==> config.mk <==
export PLATFORM = ihp-sg13g2
export DESIGN_NAME = counter_sequencer_flat
export DESIGN_NICKNAME = d
export VERILOG_FILES = /design/src/rtl/counter_sequencer_if.sv /design/src/rtl/counter_sequencer.sv /design/src/flat_wrapper.sv
export SDC_FILE = /design/constraint.sdc
export NUM_CORES = 1
export LEC_CHECK = 0
export BUFFER_PORTS_ARGS = -buffer_cell sg13g2_buf_4
export CORE_AREA = 25 25 88 91
export DETAILED_ROUTE_END_ITERATION = 6
export DIE_AREA = 0 0 113 116
export HOLD_SLACK_MARGIN = 0.03
export PLACE_DENSITY = 0.7
export SYNTH_ARGS = -nofsm -noshare
export SYNTH_HDL_FRONTEND = slang
export SYNTH_SLANG_ARGS = --single-unit
export TNS_END_PERCENT = 100
==> constraint.sdc <==
create_clock -name clk -period 1.4 [get_ports clk]
set_clock_uncertainty 0.2 [all_clocks]
set_input_delay 0.07 -clock clk [delete_from_list [all_inputs] [get_ports clk]]
set_output_delay 0.07 -clock clk [all_outputs]
set_load 0.05 [all_outputs]
==> src/rtl/counter_sequencer_if.sv <==
// Control/status bundle for counter_sequencer: configuration, run controls
// and the counter/status outputs, grouped so the controller and its user
// share a single port.
interface counter_sequencer_if #(
  parameter int WIDTH = 4,
  parameter int WRAPW = 8
);
  logic             cfg_we;
  logic [WIDTH-1:0] cfg_limit;
  logic             cfg_reload;
  logic             start;
  logic             pause;
  logic             abort;
  logic [WIDTH-1:0] count;
  logic             busy;
  logic             tc;
  logic             done;
  logic [WRAPW-1:0] wraps;

  // The user side drives configuration and controls, and observes status.
  modport master (
    output cfg_we, cfg_limit, cfg_reload, start, pause, abort,
    input  count, busy, tc, done, wraps
  );

  // The controller side consumes controls and produces status.
  modport slave (
    input  cfg_we, cfg_limit, cfg_reload, start, pause, abort,
    output count, busy, tc, done, wraps
  );
endinterface

==> src/rtl/counter_sequencer.sv <==
// counter_sequencer: sequences a WIDTH-bit up-counter through
// IDLE/RUN/HOLD/DONE. It uses a terminal value and a one-shot or
// auto-reload mode, both latched while idle. It emits a terminal-count
// pulse, a completion pulse and a saturating tally of reload periods.
module counter_sequencer #(
  parameter int WIDTH = 4,
  parameter int WRAPW = 8
) (
  input logic              clk,
  input logic              rst,
  counter_sequencer_if.slave bus
);

  typedef enum logic [1:0] {
    S_IDLE,
    S_RUN,
    S_HOLD,
    S_DONE
  } state_t;

  state_t           state_q;
  state_t           state_d;
  logic [WIDTH-1:0] count_q;
  logic [WIDTH-1:0] limit_q;
  logic             reload_q;
  logic             tc_q;
  logic [WRAPW-1:0] wraps_q;

  logic             active;
  logic             step;
  logic             terminal;

  // A step happens in RUN or HOLD when neither abort nor pause holds it off.
  // A HOLD cycle with pause low therefore resumes counting on the same edge,
  // so P cycles of pause cost exactly P cycles of delay.
  always_comb begin
    active   = (state_q == S_RUN) || (state_q == S_HOLD);
    step     = active && !bus.abort && !bus.pause;
    terminal = step && (count_q == limit_q);
  end

  // State register.
  always_ff @(posedge clk) begin
    if (rst) state_q <= S_IDLE;
    else     state_q <= state_d;
  end

  // Next-state decode, with abort taking priority over pause and over stepping.
  always_comb begin
    state_d = state_q;
    case (state_q)
      S_IDLE: if (bus.start) state_d = S_RUN;
      S_RUN, S_HOLD: begin
        if (bus.abort)                  state_d = S_IDLE;
        else if (bus.pause)             state_d = S_HOLD;
        else if (terminal && !reload_q) state_d = S_DONE;
        else                            state_d = S_RUN;
      end
      S_DONE: state_d = S_IDLE;
      default: state_d = S_IDLE;
    endcase
  end

  // Outputs decoded from state alone, plus the registered datapath values.
  always_comb begin
    bus.busy  = (state_q == S_RUN) || (state_q == S_HOLD);
    bus.done  = (state_q == S_DONE);
    bus.count = count_q;
    bus.tc    = tc_q;
    bus.wraps = wraps_q;
  end

  // Configuration is writable only while idle. A write in the start cycle
  // still lands before the run uses it.
  always_ff @(posedge clk) begin
    if (rst) begin
      limit_q  <= '1;
      reload_q <= 1'b1;
    end else if (state_q == S_IDLE && bus.cfg_we) begin
      limit_q  <= bus.cfg_limit;
      reload_q <= bus.cfg_reload;
    end
  end

  // Counter datapath: cleared when idle or aborted. It advances on each step.
  // A terminal step reloads to zero or, in one-shot mode, holds at the limit.
  always_ff @(posedge clk) begin
    if (rst) begin
      count_q <= '0;
    end else begin
      case (state_q)
        S_RUN, S_HOLD: begin
          if (bus.abort)     count_q <= '0;
          else if (terminal) count_q <= reload_q ? '0 : count_q;
          else if (step)     count_q <= count_q + WIDTH'(1);
        end
        default: count_q <= '0;
      endcase
    end
  end

  // Terminal-count pulse, registered so it lines up with the reloaded count.
  always_ff @(posedge clk) begin
    if (rst) tc_q <= 1'b0;
    else     tc_q <= terminal;
  end

  // Reload-period tally: cleared on start, saturating at its maximum value.
  always_ff @(posedge clk) begin
    if (rst) begin
      wraps_q <= '0;
    end else if (state_q == S_IDLE && bus.start) begin
      wraps_q <= '0;
    end else if (terminal && reload_q && (wraps_q != {WRAPW{1'b1}})) begin
      wraps_q <= wraps_q + WRAPW'(1);
    end
  end

endmodule

==> src/flat_wrapper.sv <==
// flat-port wrapper written by rule: the top's interface ports become plain ports
module counter_sequencer_flat 
#(
  parameter int WIDTH = 4,
  parameter int WRAPW = 8
)
  (clk, rst, bus_cfg_we, bus_cfg_limit, bus_cfg_reload, bus_start, bus_pause, bus_abort, bus_count, bus_busy, bus_tc, bus_done, bus_wraps);
  counter_sequencer_if #(.WIDTH(WIDTH), .WRAPW(WRAPW)) bus_i ();
  input logic clk;
  input logic rst;
  input wire logic [$bits(bus_i.cfg_we)-1:0] bus_cfg_we;
  input wire logic [$bits(bus_i.cfg_limit)-1:0] bus_cfg_limit;
  input wire logic [$bits(bus_i.cfg_reload)-1:0] bus_cfg_reload;
  input wire logic [$bits(bus_i.start)-1:0] bus_start;
  input wire logic [$bits(bus_i.pause)-1:0] bus_pause;
  input wire logic [$bits(bus_i.abort)-1:0] bus_abort;
  output wire logic [$bits(bus_i.count)-1:0] bus_count;
  output wire logic [$bits(bus_i.busy)-1:0] bus_busy;
  output wire logic [$bits(bus_i.tc)-1:0] bus_tc;
  output wire logic [$bits(bus_i.done)-1:0] bus_done;
  output wire logic [$bits(bus_i.wraps)-1:0] bus_wraps;
  assign bus_i.cfg_we = bus_cfg_we;
  assign bus_i.cfg_limit = bus_cfg_limit;
  assign bus_i.cfg_reload = bus_cfg_reload;
  assign bus_i.start = bus_start;
  assign bus_i.pause = bus_pause;
  assign bus_i.abort = bus_abort;
  assign bus_count = bus_i.count;
  assign bus_busy = bus_i.busy;
  assign bus_tc = bus_i.tc;
  assign bus_done = bus_i.done;
  assign bus_wraps = bus_i.wraps;
  counter_sequencer #(.WIDTH(WIDTH), .WRAPW(WRAPW)) u_core (.clk(clk), .rst(rst), .bus(bus_i));
endmodule
Yosys cells after proc, flatten, opt, wreduce, memory -nomap -nowiden --
Index checks and enable logic that the tools add are counted.
Word-level totals: flip-flop bits (word level) 20, bits in latches 0, memory bits (writable) 0, memory bits (read-only) 0, memories kept 0
Cells by class: add/sub/neg operators 2, multiply operators 0, div/mod/pow operators 0, $lt $le $gt $ge 0, equality and inequality tests 7, shift operators 0, multiplexer cells 8, bitwise gates (word level) 1, reductions and logical operators 18
Operators with widths (count):
- $mux 4 | 3
- $add 8x1->8 const B | 1
- $logic_and 1x1->1 | 8
- $mux 2 | 4
- $ne 8x8->1 const B | 1
- $pmux 2 s3 | 1
- $add 4x1->4 const B | 1
- $eq 2x2->1 const B | 2
- $eq 4x4->1 | 1
- $reduce_or 2->1 | 2
- $logic_not 1->1 | 3
- $reduce_or 3->1 | 1
- $eq 2x1->1 const B | 1
- $logic_not 2->1 | 1
- $ne 2x1->1 const B | 1
- $ne 2x2->1 const B | 1
- $reduce_and 2->1 | 1
- $reduce_bool 2->1 | 1
- $logic_or 1x1->1 | 1
- $not 1->1 | 1

Depth between registers and ports, before layout --
Gate-level depths: netlist of run 1.
depth in word-level cells 10, mapped depth 6, gate-level depth less buffers 5

Worst setup path before layout of run 1 --
No wires, ideal clock.
path kind flip-flop to flip-flop, start reg u_core.state_q[0], end reg u_core.wraps_q[6], in the netlist u_core.bus.wraps[6], library setup time 124 ps, arrival 1284 ps, required time 1076 ps, slack -208 ps, stages on the path, launching flop included 7, cell sequence dfrbpq_1 -> xor2_1 -> nand3_1 -> buf_2 -> nor4_2 -> mux2_1 -> nor2_1
Between the ends: cells in the longest elaborated chain, start to end 7, elaborated cells on any way between the ends 11
Ends and longest elaborated chain:
- start, declared | RTL line counter_sequencer.sv:21 | state_t state_q;
- start signal, assigned | RTL line counter_sequencer.sv:45 | else state_q <= state_d;
- $eq 2x1->1 / $eq 2x2->1 (equally long branches)
- $logic_or 1x1->1 *
- via bus_busy | RTL line flat_wrapper.sv:18 | output wire logic [$bits(bus_i.busy)-1:0] bus_busy;
- $logic_and 1x1->1 * (2 in series) | RTL line counter_sequencer.sv:38 | step = active && !bus.abort && !bus.pause;
- $logic_and 1x1->1 * | RTL line counter_sequencer.sv:39 | terminal = step && (count_q == limit_q);
- $logic_and 1x1->1 * (2 in series) | RTL line counter_sequencer.sv:114 | end else if (terminal && reload_q && (wraps_q != {WRAPW{1'b1}})) begin
- end signal, assigned | RTL line counter_sequencer.sv:115 | wraps_q <= wraps_q + WRAPW'(1);
- end, declared | RTL line counter_sequencer.sv:27 | logic [WRAPW-1:0] wraps_q;
Mark *: on every way through the listed nets, which the timed path passes. The rest lies on a longest branch. A chain may end at the register's enable or synchronous reset.

Worst setup path after layout of run 1 --
start in bus_abort, end reg u_core.wraps_q[6], in the netlist u_core.bus.wraps[6]
Between the ends: cells in the longest elaborated chain, start to end 6
Ends and longest elaborated chain:
- start, declared | RTL line flat_wrapper.sv:16 | input wire logic [$bits(bus_i.abort)-1:0] bus_abort;
- $logic_not 1->1 | RTL line counter_sequencer.sv:38
- $logic_and 1x1->1 (2 in series) | RTL line counter_sequencer.sv:38
- $logic_and 1x1->1 | RTL line counter_sequencer.sv:39
- $logic_and 1x1->1 (2 in series) | RTL line counter_sequencer.sv:114
Every way passes these cells.

==> results of run 1 <==
critical path, delay by kind of cell:
family                 cells  cell delay, ps
and+or+nand+nor            4             390
muxes                      1             190
buffers and inverters      3             570
Yosys cell counts:
| master | number | area (sq um) |
|---|---|---|
| a21oi_1 | 6 | 54.4 |
| a22oi_1 | 1 | 10.8 |
| and2_1 | 4 | 36.3 |
| and4_1 | 2 | 29.0 |
| buf_1 | 1 | 7.26 |
| buf_2 | 1 | 9.07 |
| buf_4 | 1 | 14.5 |
| dfrbpq_1 | 20 | 980 |
| inv_1 | 4 | 21.8 |
| mux2_1 | 6 | 109 |
| nand2_1 | 9 | 65.3 |
| nand2b_1 | 1 | 9.07 |
| nand3_1 | 6 | 54.4 |
| nand4_1 | 2 | 21.8 |
| nor2_1 | 14 | 102 |
| nor2b_1 | 2 | 18.1 |
| nor3_1 | 7 | 63.5 |
| nor4_1 | 4 | 43.5 |
| nor4_2 | 1 | 21.8 |
| o21ai_1 | 5 | 45.4 |
| or2_1 | 5 | 45.4 |
| tiehi | 1 | 7.26 |
| xnor2_1 | 9 | 131 |
| xor2_1 | 1 | 14.5 |
cells by family after synthesis:
logic type / synth area share
compound gates: 0.0578
flops: 0.512
buf+inv: 0.0275
simple gates: 0.266
other cells: 0.00379
mux: 0.0569
xor+xnor: 0.0758
flip-flops by register name, indices dropped and copies added, names as in the netlist:
signal	cells
u_core.reload_q	1
u_core.bus.count	4
u_core.limit_q	4
u_core.bus.wraps	8
u_core.bus.tc	1
u_core.state_q	2
final cells by class:
cell class,count,area share
clock buffers,7,0.0216
multi-input cells,85,0.336
flip-flops and latches,20,0.357
repair buffers,47,0.225
tie cells,20,0.0525
inverters,4,0.00787
stage by stage:
step	area [sq um]	instances	hold slack [ps]	total power [mW]
2_1_floorplan	2060	132	-77.3	0.827
3_3_place_gp	2460	162	73.3	0.856
3_5_place_dp	2460	162	96.5	0.857
4_1_cts	2670	178	96.6	1.07
5_1_grt	2770	183	98.4	1.11
6_report	2770	183	101	1.07
layer usage:
metal	vias to the layer above	global-route usage	share of wire
Metal2	378	0.111	0.60
Metal1	521	-	-
Metal5	-	0	0
Metal3	12	0.0580	0.39
Metal4	0	0	0.011
final timing paths:
| path | startpoint | slack (ps) | to | depth (start not counted) |
|---|---|---|---|---|
| worst max-delay path | bus_abort | 70 | u_core.bus.wraps[6] | 8 |
| worst min register to register | u_core.bus.wraps[7] | 120 | u_core.bus.wraps[7] | 2 |
| worst max register to register | u_core.bus.count[3] | 100 | u_core.bus.wraps[4] | 7 |
| worst min-delay path | bus_cfg_we | 100 | u_core.reload_q | 4 |
report_power, final:
| group | total [mW] | internal, mW | switching (mW) |
|---|---|---|---|
| Clock | 0.209 | 0.0868 | 0.122 |
| Sequential | 0.774 | 0.768 | 0.00580 |
| Combinational | 0.0899 | 0.0510 | 0.0389 |
| Total | 1.07 | 0.906 | 0.167 |
repair_timing:
action | in CTS | in global routing
hold buffers | 9 | 0
endpoints found under the setup margin | 0 | 8
hold endpoints to repair | 10 | 0
resized for setup | 0 | 9
setup buffers | 0 | 5
==> impl_metrics.csv, run 1 <==
group,metric,value,unit
layout,area_growth,44.5,%
worst_setup_path,crit_chain,"dlygate4sd3_1 > buf_4 > nor2_2 > nand3_1 > buf_4 > nor4_2 > mux2_1 > nor2_1",
outcome,status,"complete, no violations",
layout,fin_util,0.690,
drt,dr_wl_metal3,1.43,mm
power_and_ir_drop,p_leak,94.3,nW
layout,final_cell_mix,"buf_4, tiehi, dfrbpq_1",
layout,n_fill_cell,203,
die,start_util,0.477,
grt,grt_use_total,0.0409,
place,port_buffers,25,
clock_network,htreeDepth,2,
sta,setup_viol,0,
logic_synthesis,syn_area,1910,sq um
grt,grt_overflow,0,
worst_setup_path,critPathKind,"primary input to flip-flop",
sta,final.period_utilization,0.951,
power_and_ir_drop,power_density,388,nW/um^2
drt,wl_metal2,2.22,mm
die,coreArea,4010,sq um
sta,worst_slew_pin_slew,241,ps
drt,vias,911,
place,gp_congestion,0.496,
die,io_pins,26,
worst_setup_path,slowest_stage,"dlygate4sd3_1",
sta,drv_slew,0,
logic_synthesis,yosysUniqueCellTypes,24,
sta,slew_headroom,0.904,
worst_setup_path,crit_path_end_kind,"flip-flop",
clock_network,clockRootBuffer,"buf_2",
place,place_ws,75.5,ps
drt,wirelength,3.69,mm
layout,register_area,989,sq um
logic_synthesis,syn_area_per_cell,16.9,sq um
worst_setup_path,slowest_delay,370,ps
drt,initialDrtViolationCount,60,
die,rows,17,
clock_network,cts_tree,"built",
layout,drive_gt1_frac,0.251,
place,dpl.hpwl,2.84,mm
layout,multi_input_area,929,sq um
job,cap_viol_max_count,0,
sta,hold_viol,0,
worst_setup_path,critPathRequiredTime,1280,ps
die,dieArea,13100,sq um
drt,final_antenna_net_count,0,
clock_network,clkLatencyLatePin,200,ps
hold_path,hold_path.class,"primary input to flip-flop",
grt,grt_pass1_wl,5.74,mm
sta,drv_fanout,0,
worst_setup_path,path_max_fanout,7,
layout,num_antenna_cells,0,
grt,grt_pass1_vias,915,
die,die_w,113,um
drt,via_per_inst,4.98,
die,nWellTaps,0,
layout,final_nets,194,
power_and_ir_drop,ir_drop,2.50,mV
die,die_h,116,um
layout,mostFrequentLayoutCell,"buf_4",
drt,drc_errors,0,
clock_network,clkTransAtPathRegs,60,ps
clock_network,ctsLongestPathBuffers,2,
drt,wl_per_cell,20.2,um
sta,fmax,751,MHz
sta,finalSetupTns,0,ps
worst_setup_path,crit_path_start_kind,"primary input",
logic_synthesis,syn_inst,113,
grt,antenna_found_initial,0,
grt,grt_max_degree,9,
clock_network,cts.sinks,20,
logic_synthesis,ys_warn_count,1,
worst_setup_path,cp_common_cell,"buf_4",
logic_synthesis,seq_area_frac_synth,0.512,
sta,setup_slack,68.3,ps
drt,dr.pass1.iters,4,
worst_setup_path,critPathArrivalTime,1220,ps
sta,fin_crit,1330,ps
drt,wl_metal4,42,um
logic_synthesis,ys_ff_latch,20,
clock_network,numCtsBuffers,5,
Power figures use the tool's default switching activity.
==> run 2: changes to the inputs <==
--- a/config.mk
+++ b/config.mk
@@ -10,7 +10,8 @@
 export DETAILED_ROUTE_END_ITERATION = 6
 export DIE_AREA = 0 0 113 116
 export HOLD_SLACK_MARGIN = 0.03
-export PLACE_DENSITY = 0.7
+export PLACE_DENSITY = 0.83
+export SKIP_LAST_GASP = 1
 export SYNTH_ARGS = -nofsm -noshare
 export SYNTH_HDL_FRONTEND = slang
 export SYNTH_SLANG_ARGS = --single-unit
==> impl_metrics.csv, run 2 (same netlist as run 1, synthesis figures left out) <==
group,metric,value,unit
die,start_util,0.477,
drt,drc_errors,0,
sta,setup_viol,0,
worst_setup_path,cp_common_cell,"buf_4",
worst_setup_path,crit_chain,"dlygate4sd3_1 > buf_4 > nor2_2 > nand3_1 > buf_4 > nor4_2 > mux2_1 > nor2_1",
drt,dr.pass1.iters,4,
grt,grt_overflow,0,
layout,largest_register_ffs,8,
layout,area_growth,47.1,%
die,io_pins,26,
sta,fin_crit,1350,ps
grt,grt_max_degree,9,
clock_network,htreeDepth,2,
die,dieArea,13100,sq um
clock_network,cts_tree,"built",
grt,grt_use_total,0.0434,
worst_setup_path,crit_path_start_kind,"primary input",
layout,final_cell_mix,"buf_4, tiehi, dfrbpq_1",
worst_setup_path,critPathKind,"primary input to flip-flop",
layout,drive_gt1_frac,0.263,
grt,antenna_found_initial,0,
drt,vias,961,
layout,num_antenna_cells,0,
die,rows,17,
die,die_w,113,um
layout,final_cells,186,
worst_setup_path,path_max_fanout,4,
worst_setup_path,slowest_delay,370,ps
clock_network,cts.sinks,20,
job,cap_viol_max_count,0,
sta,whs,84.8,ps
clock_network,clkLatencyLatePin,210,ps
die,nWellTaps,0,
place,dp.cells,161,
clock_network,clkTransAtPathRegs,60,ps
sta,worst_slew_pin_slew,245,ps
layout,mostFrequentLayoutCell,"buf_4",
drt,wirelength,4.04,mm
place,port_buffers,25,
sta,drv_fanout,0,
worst_setup_path,critPathRequiredTime,1290,ps
layout,final_nets,197,
grt,grt_pass1_wl,5.96,mm
die,die_h,116,um
sta,slew_headroom,0.902,
place,place_ws,7.02,ps
grt,grt_pass1_vias,879,
power_and_ir_drop,ir_drop,3.51,mV
sta,drv_slew,0,
clock_network,clockRootBuffer,"buf_2",
sta,final.period_utilization,0.961,
power_and_ir_drop,power_density,383,nW/um^2
drt,wl_per_cell,21.7,um
hold_path,hold_path.class,"primary input to flip-flop",
clock_network,ctsLongestPathBuffers,2,
drt,final_antenna_net_count,0,
die,coreArea,4010,sq um
place,gp_congestion,0.532,
clock_network,numCtsBuffers,5,
worst_setup_path,slowest_stage,"dlygate4sd3_1",
power_and_ir_drop,p_leak,96.3,nW
worst_setup_path,critPathArrivalTime,1230,ps
drt,via_per_inst,5.17,
sta,finalSetupTns,0,ps
drt,initialDrtViolationCount,53,
sta,setup_slack,54.9,ps
outcome,status,"complete, no violations",
worst_setup_path,crit_path_end_kind,"flip-flop",
power_and_ir_drop,p_total,1.08,mW
sta,hold_viol,0,
sta,fmax,743,MHz
place,dpl.hpwl,3.03,mm
[run 2: changes by cell type in the layout (fill, tap and decap cells not counted)]
cell	change
nor3_2	+1
nor4_2	-1
buf_4	+2
nor4_1	+1
nor3_1	-1
buf_8	+1
[run 2: final cells by class]
class	count	area, sq um
repair buffers	50	675
fillers	180	1190
flip-flops and latches	20	989
tie cells	20	145
inverters	4	21.8
multi-input cells	85	925
clock buffers	7	59.9
[run 2: what timing repair did]
action                                 in CTS  in global routing
setup buffers                               0                  9
pin swaps                                   0                  6
setup endpoints to repair                   2                  9
endpoints found under the hold margin      11                  0
gates resized for setup                     2                  8
hold buffers                                9                  0
[run 2: per-layer routing]
layer / GRT usage / wire (um) / up-vias
Metal1: - / - / 528
Metal2: 0.117 / 2360 / 417
Metal3: 0.0619 / 1620 / 16
Metal4: 0 / 63 / 0
Metal5: 0 / 0 / -
[run 2: worst paths after layout]
kind	slack (ps)	cells after the start	startpoint	to
max	50	8	bus_abort	u_core.bus.wraps[6]
min	80	4	bus_cfg_we	u_core.limit_q[1]
max reg2reg	70	6	u_core.bus.wraps[0]	u_core.bus.wraps[0]
min reg2reg	130	2	u_core.bus.count[3]	u_core.bus.count[3]
[run 2: report_power, final]
group / internal [mW] / switching, mW
clock network: 0.0869 / 0.126
registers: 0.767 / 0.00549
logic: 0.0538 / 0.0402
total: 0.908 / 0.171
[run 2: per-stage QoR]
step	util	instance area, sq um
global placement	0.611	2450
floorplan	-	2060
global route	0.702	2820
detailed placement	0.611	2450
finish	0.702	2820
CTS	0.668	2680
[run 2: critical path, delay by kind of cell]
kind / cells / cell delay, ps
AND/OR/NAND/NOR: 4 / 400
buffers and inverters: 3 / 560
multiplexers: 1 / 200
==> run 3: changes to the inputs <==
--- a/config.mk
+++ b/config.mk
@@ -11,6 +11,7 @@
 export DIE_AREA = 0 0 113 116
 export HOLD_SLACK_MARGIN = 0.03
 export PLACE_DENSITY = 0.83
+export RECOVER_POWER = 25
 export SKIP_LAST_GASP = 1
 export SYNTH_ARGS = -nofsm -noshare
 export SYNTH_HDL_FRONTEND = slang
==> impl_metrics.csv, run 3 (same netlist as run 1, synthesis figures left out) <==
group,metric,value,unit
outcome,status,"complete, no violations",
die,start_util,0.477,
worst_setup_path,slowest_stage,"dlygate4sd3_1",
sta,drv_fanout,0,
hold_path,hold_path_end,"u_core.limit_q[1]",
worst_setup_path,critPathArrivalTime,1230,ps
clock_network,numCtsBuffers,5,
clock_network,ctsLongestPathBuffers,2,
drt,drc_errors,0,
clock_network,clkTransAtPathRegs,60,ps
worst_setup_path,critPathKind,"primary input to flip-flop",
worst_setup_path,crit_path_end_kind,"flip-flop",
worst_setup_path,r2r-start,"u_core.bus.wraps[0]",
clock_network,htreeDepth,2,
sta,whs,84.8,ps
die,rows,17,
grt,grt_pass1_vias,879,
hold_path,hold_path.class,"primary input to flip-flop",
worst_setup_path,crit-reg2reg-capture,"u_core.bus.wraps[1]",
worst_setup_path,critPathRequiredTime,1290,ps
layout,num_antenna_cells,0,
hold_path,holdPathStages,4,
sta,finalSetupTns,0,ps
clock_network,cts.sinks,20,
die,coreArea,4010,sq um
grt,grt_max_degree,9,
worst_setup_path,regToRegSetupSlack,70,ps
sta,setup_viol,0,
clock_network,clkLatencyLatePin,210,ps
sta,worst_slew_pin_slew,243,ps
layout,area_growth,44.1,%
place,dpl.hpwl,3.03,mm
die,nWellTaps,0,
layout,largest_register_ffs,8,
worst_setup_path,worst-r2r-cell-count,6,
sta,final.period_utilization,0.961,
layout,mostFrequentLayoutCell,"buf_4",
worst_setup_path,slowest_delay,370,ps
layout,final_cell_mix,"buf_4, tiehi, buf_1",
drt,initialDrtViolationCount,48,
sta,hold_viol,0,
power_and_ir_drop,power_density,391,nW/um^2
layout,n_fill_cell,188,
drt,dr.pass1.iters,4,
worst_setup_path,path_max_fanout,4,
clock_network,clockRootBuffer,"buf_2",
drt,final_antenna_net_count,0,
layout,drive_gt1_frac,0.220,
power_and_ir_drop,ir_drop,3.49,mV
die,dieArea,13100,sq um
place,port_buffers,25,
drt,wl_per_cell,21.8,um
drt,wirelength,4.05,mm
clock_network,cts_tree,"built",
sta,fmax,743,MHz
sta,fin_crit,1350,ps
worst_setup_path,crit_path_start_kind,"primary input",
hold_path,worstHoldStart,"bus_cfg_we",
worst_setup_path,crit_buf_inv,3,
die,die_h,116,um
grt,grt_use_total,0.0434,
drt,vias,958,
worst_setup_path,crit_chain,"dlygate4sd3_1 > buf_4 > nor2_2 > nand3_1 > buf_4 > nor4_2 > mux2_1 > nor2_1",
grt,antenna_found_initial,0,
die,io_pins,26,
grt,grt_pass1_wl,5.96,mm
place,gp_congestion,0.532,
drt,via_per_inst,5.15,
worst_setup_path,path_delay_family,"buffers and inverters",
sta,slew_headroom,0.903,
layout,final_nets,197,
worst_setup_path,cp_common_cell,"buf_4",
sta,drv_slew,0,
die,die_w,113,um
power_and_ir_drop,p_leak,97.3,nW
job,cap_viol_max_count,0,
grt,grt_overflow,0,
-- run 3: cell type report --
type	instances	area [sq um]	share of cell area
sequential	20	989	0.359
multi-input combinational	85	925	0.336
timing repair buffer	50	617	0.224
tie	20	145	0.0526
clock buffer	7	59.9	0.0217
inverter	4	21.8	0.00789
-- run 3: timing repair --
action                                  4_1_cts  5_1_grt
endpoints found under the hold margin        11        0
hold buffers                                  9        0
setup buffers                                 0        9
endpoints found under the setup margin        2        9
resized for setup                             2        8
pin swaps                                     0        6
-- run 3: worst max path at each step --
stage | start | to | depth (start not counted)
2_1_floorplan | u_core.state_q[0] | u_core.bus.wraps[6] | 6
3_3_place_gp | u_core.bus.count[3] | u_core.bus.wraps[3] | 7
3_5_place_dp | u_core.bus.count[1] | u_core.bus.wraps[1] | 7
4_1_cts | u_core.bus.wraps[0] | u_core.bus.wraps[4] | 5
5_1_grt | u_core.bus.wraps[0] | u_core.bus.wraps[0] | 6
6_report | bus_abort | u_core.bus.wraps[6] | 8
-- run 3: tightest hold or removal path: stages --
cell and delay [ps]:
buf_4 60, nand2_1 110, mux2_1 130, or2_1 60
-- run 3: routing by layer --
| metal | vias up | wire length (um) | GRT usage |
|---|---|---|---|
| Metal3 | 13 | 1630 | 0.0619 |
| Metal5 | - | 0 | 0 |
| Metal4 | 0 | 52 | 0 |
| Metal2 | 415 | 2360 | 0.117 |
| Metal1 | 530 | - | - |
-- run 3: stage by stage --
stage	std cells	setup slack (ps)	util	area [sq um]	power, mW
3_5_place_dp	161	7.02	0.611	2450	0.857
5_1_grt	186	-24.9	0.688	2760	1.11
6_report	186	55.0	0.688	2760	1.08
3_3_place_gp	161	91.1	0.611	2450	0.855
4_1_cts	177	2.35	0.668	2680	1.08
2_1_floorplan	132	-162	-	2060	0.827
-- run 3: where the power goes --
group | internal [mW] | total [mW] | switching, mW
logic | 0.0537 | 0.0940 | 0.0403
clock network | 0.0869 | 0.211 | 0.124
registers | 0.767 | 0.773 | 0.00550
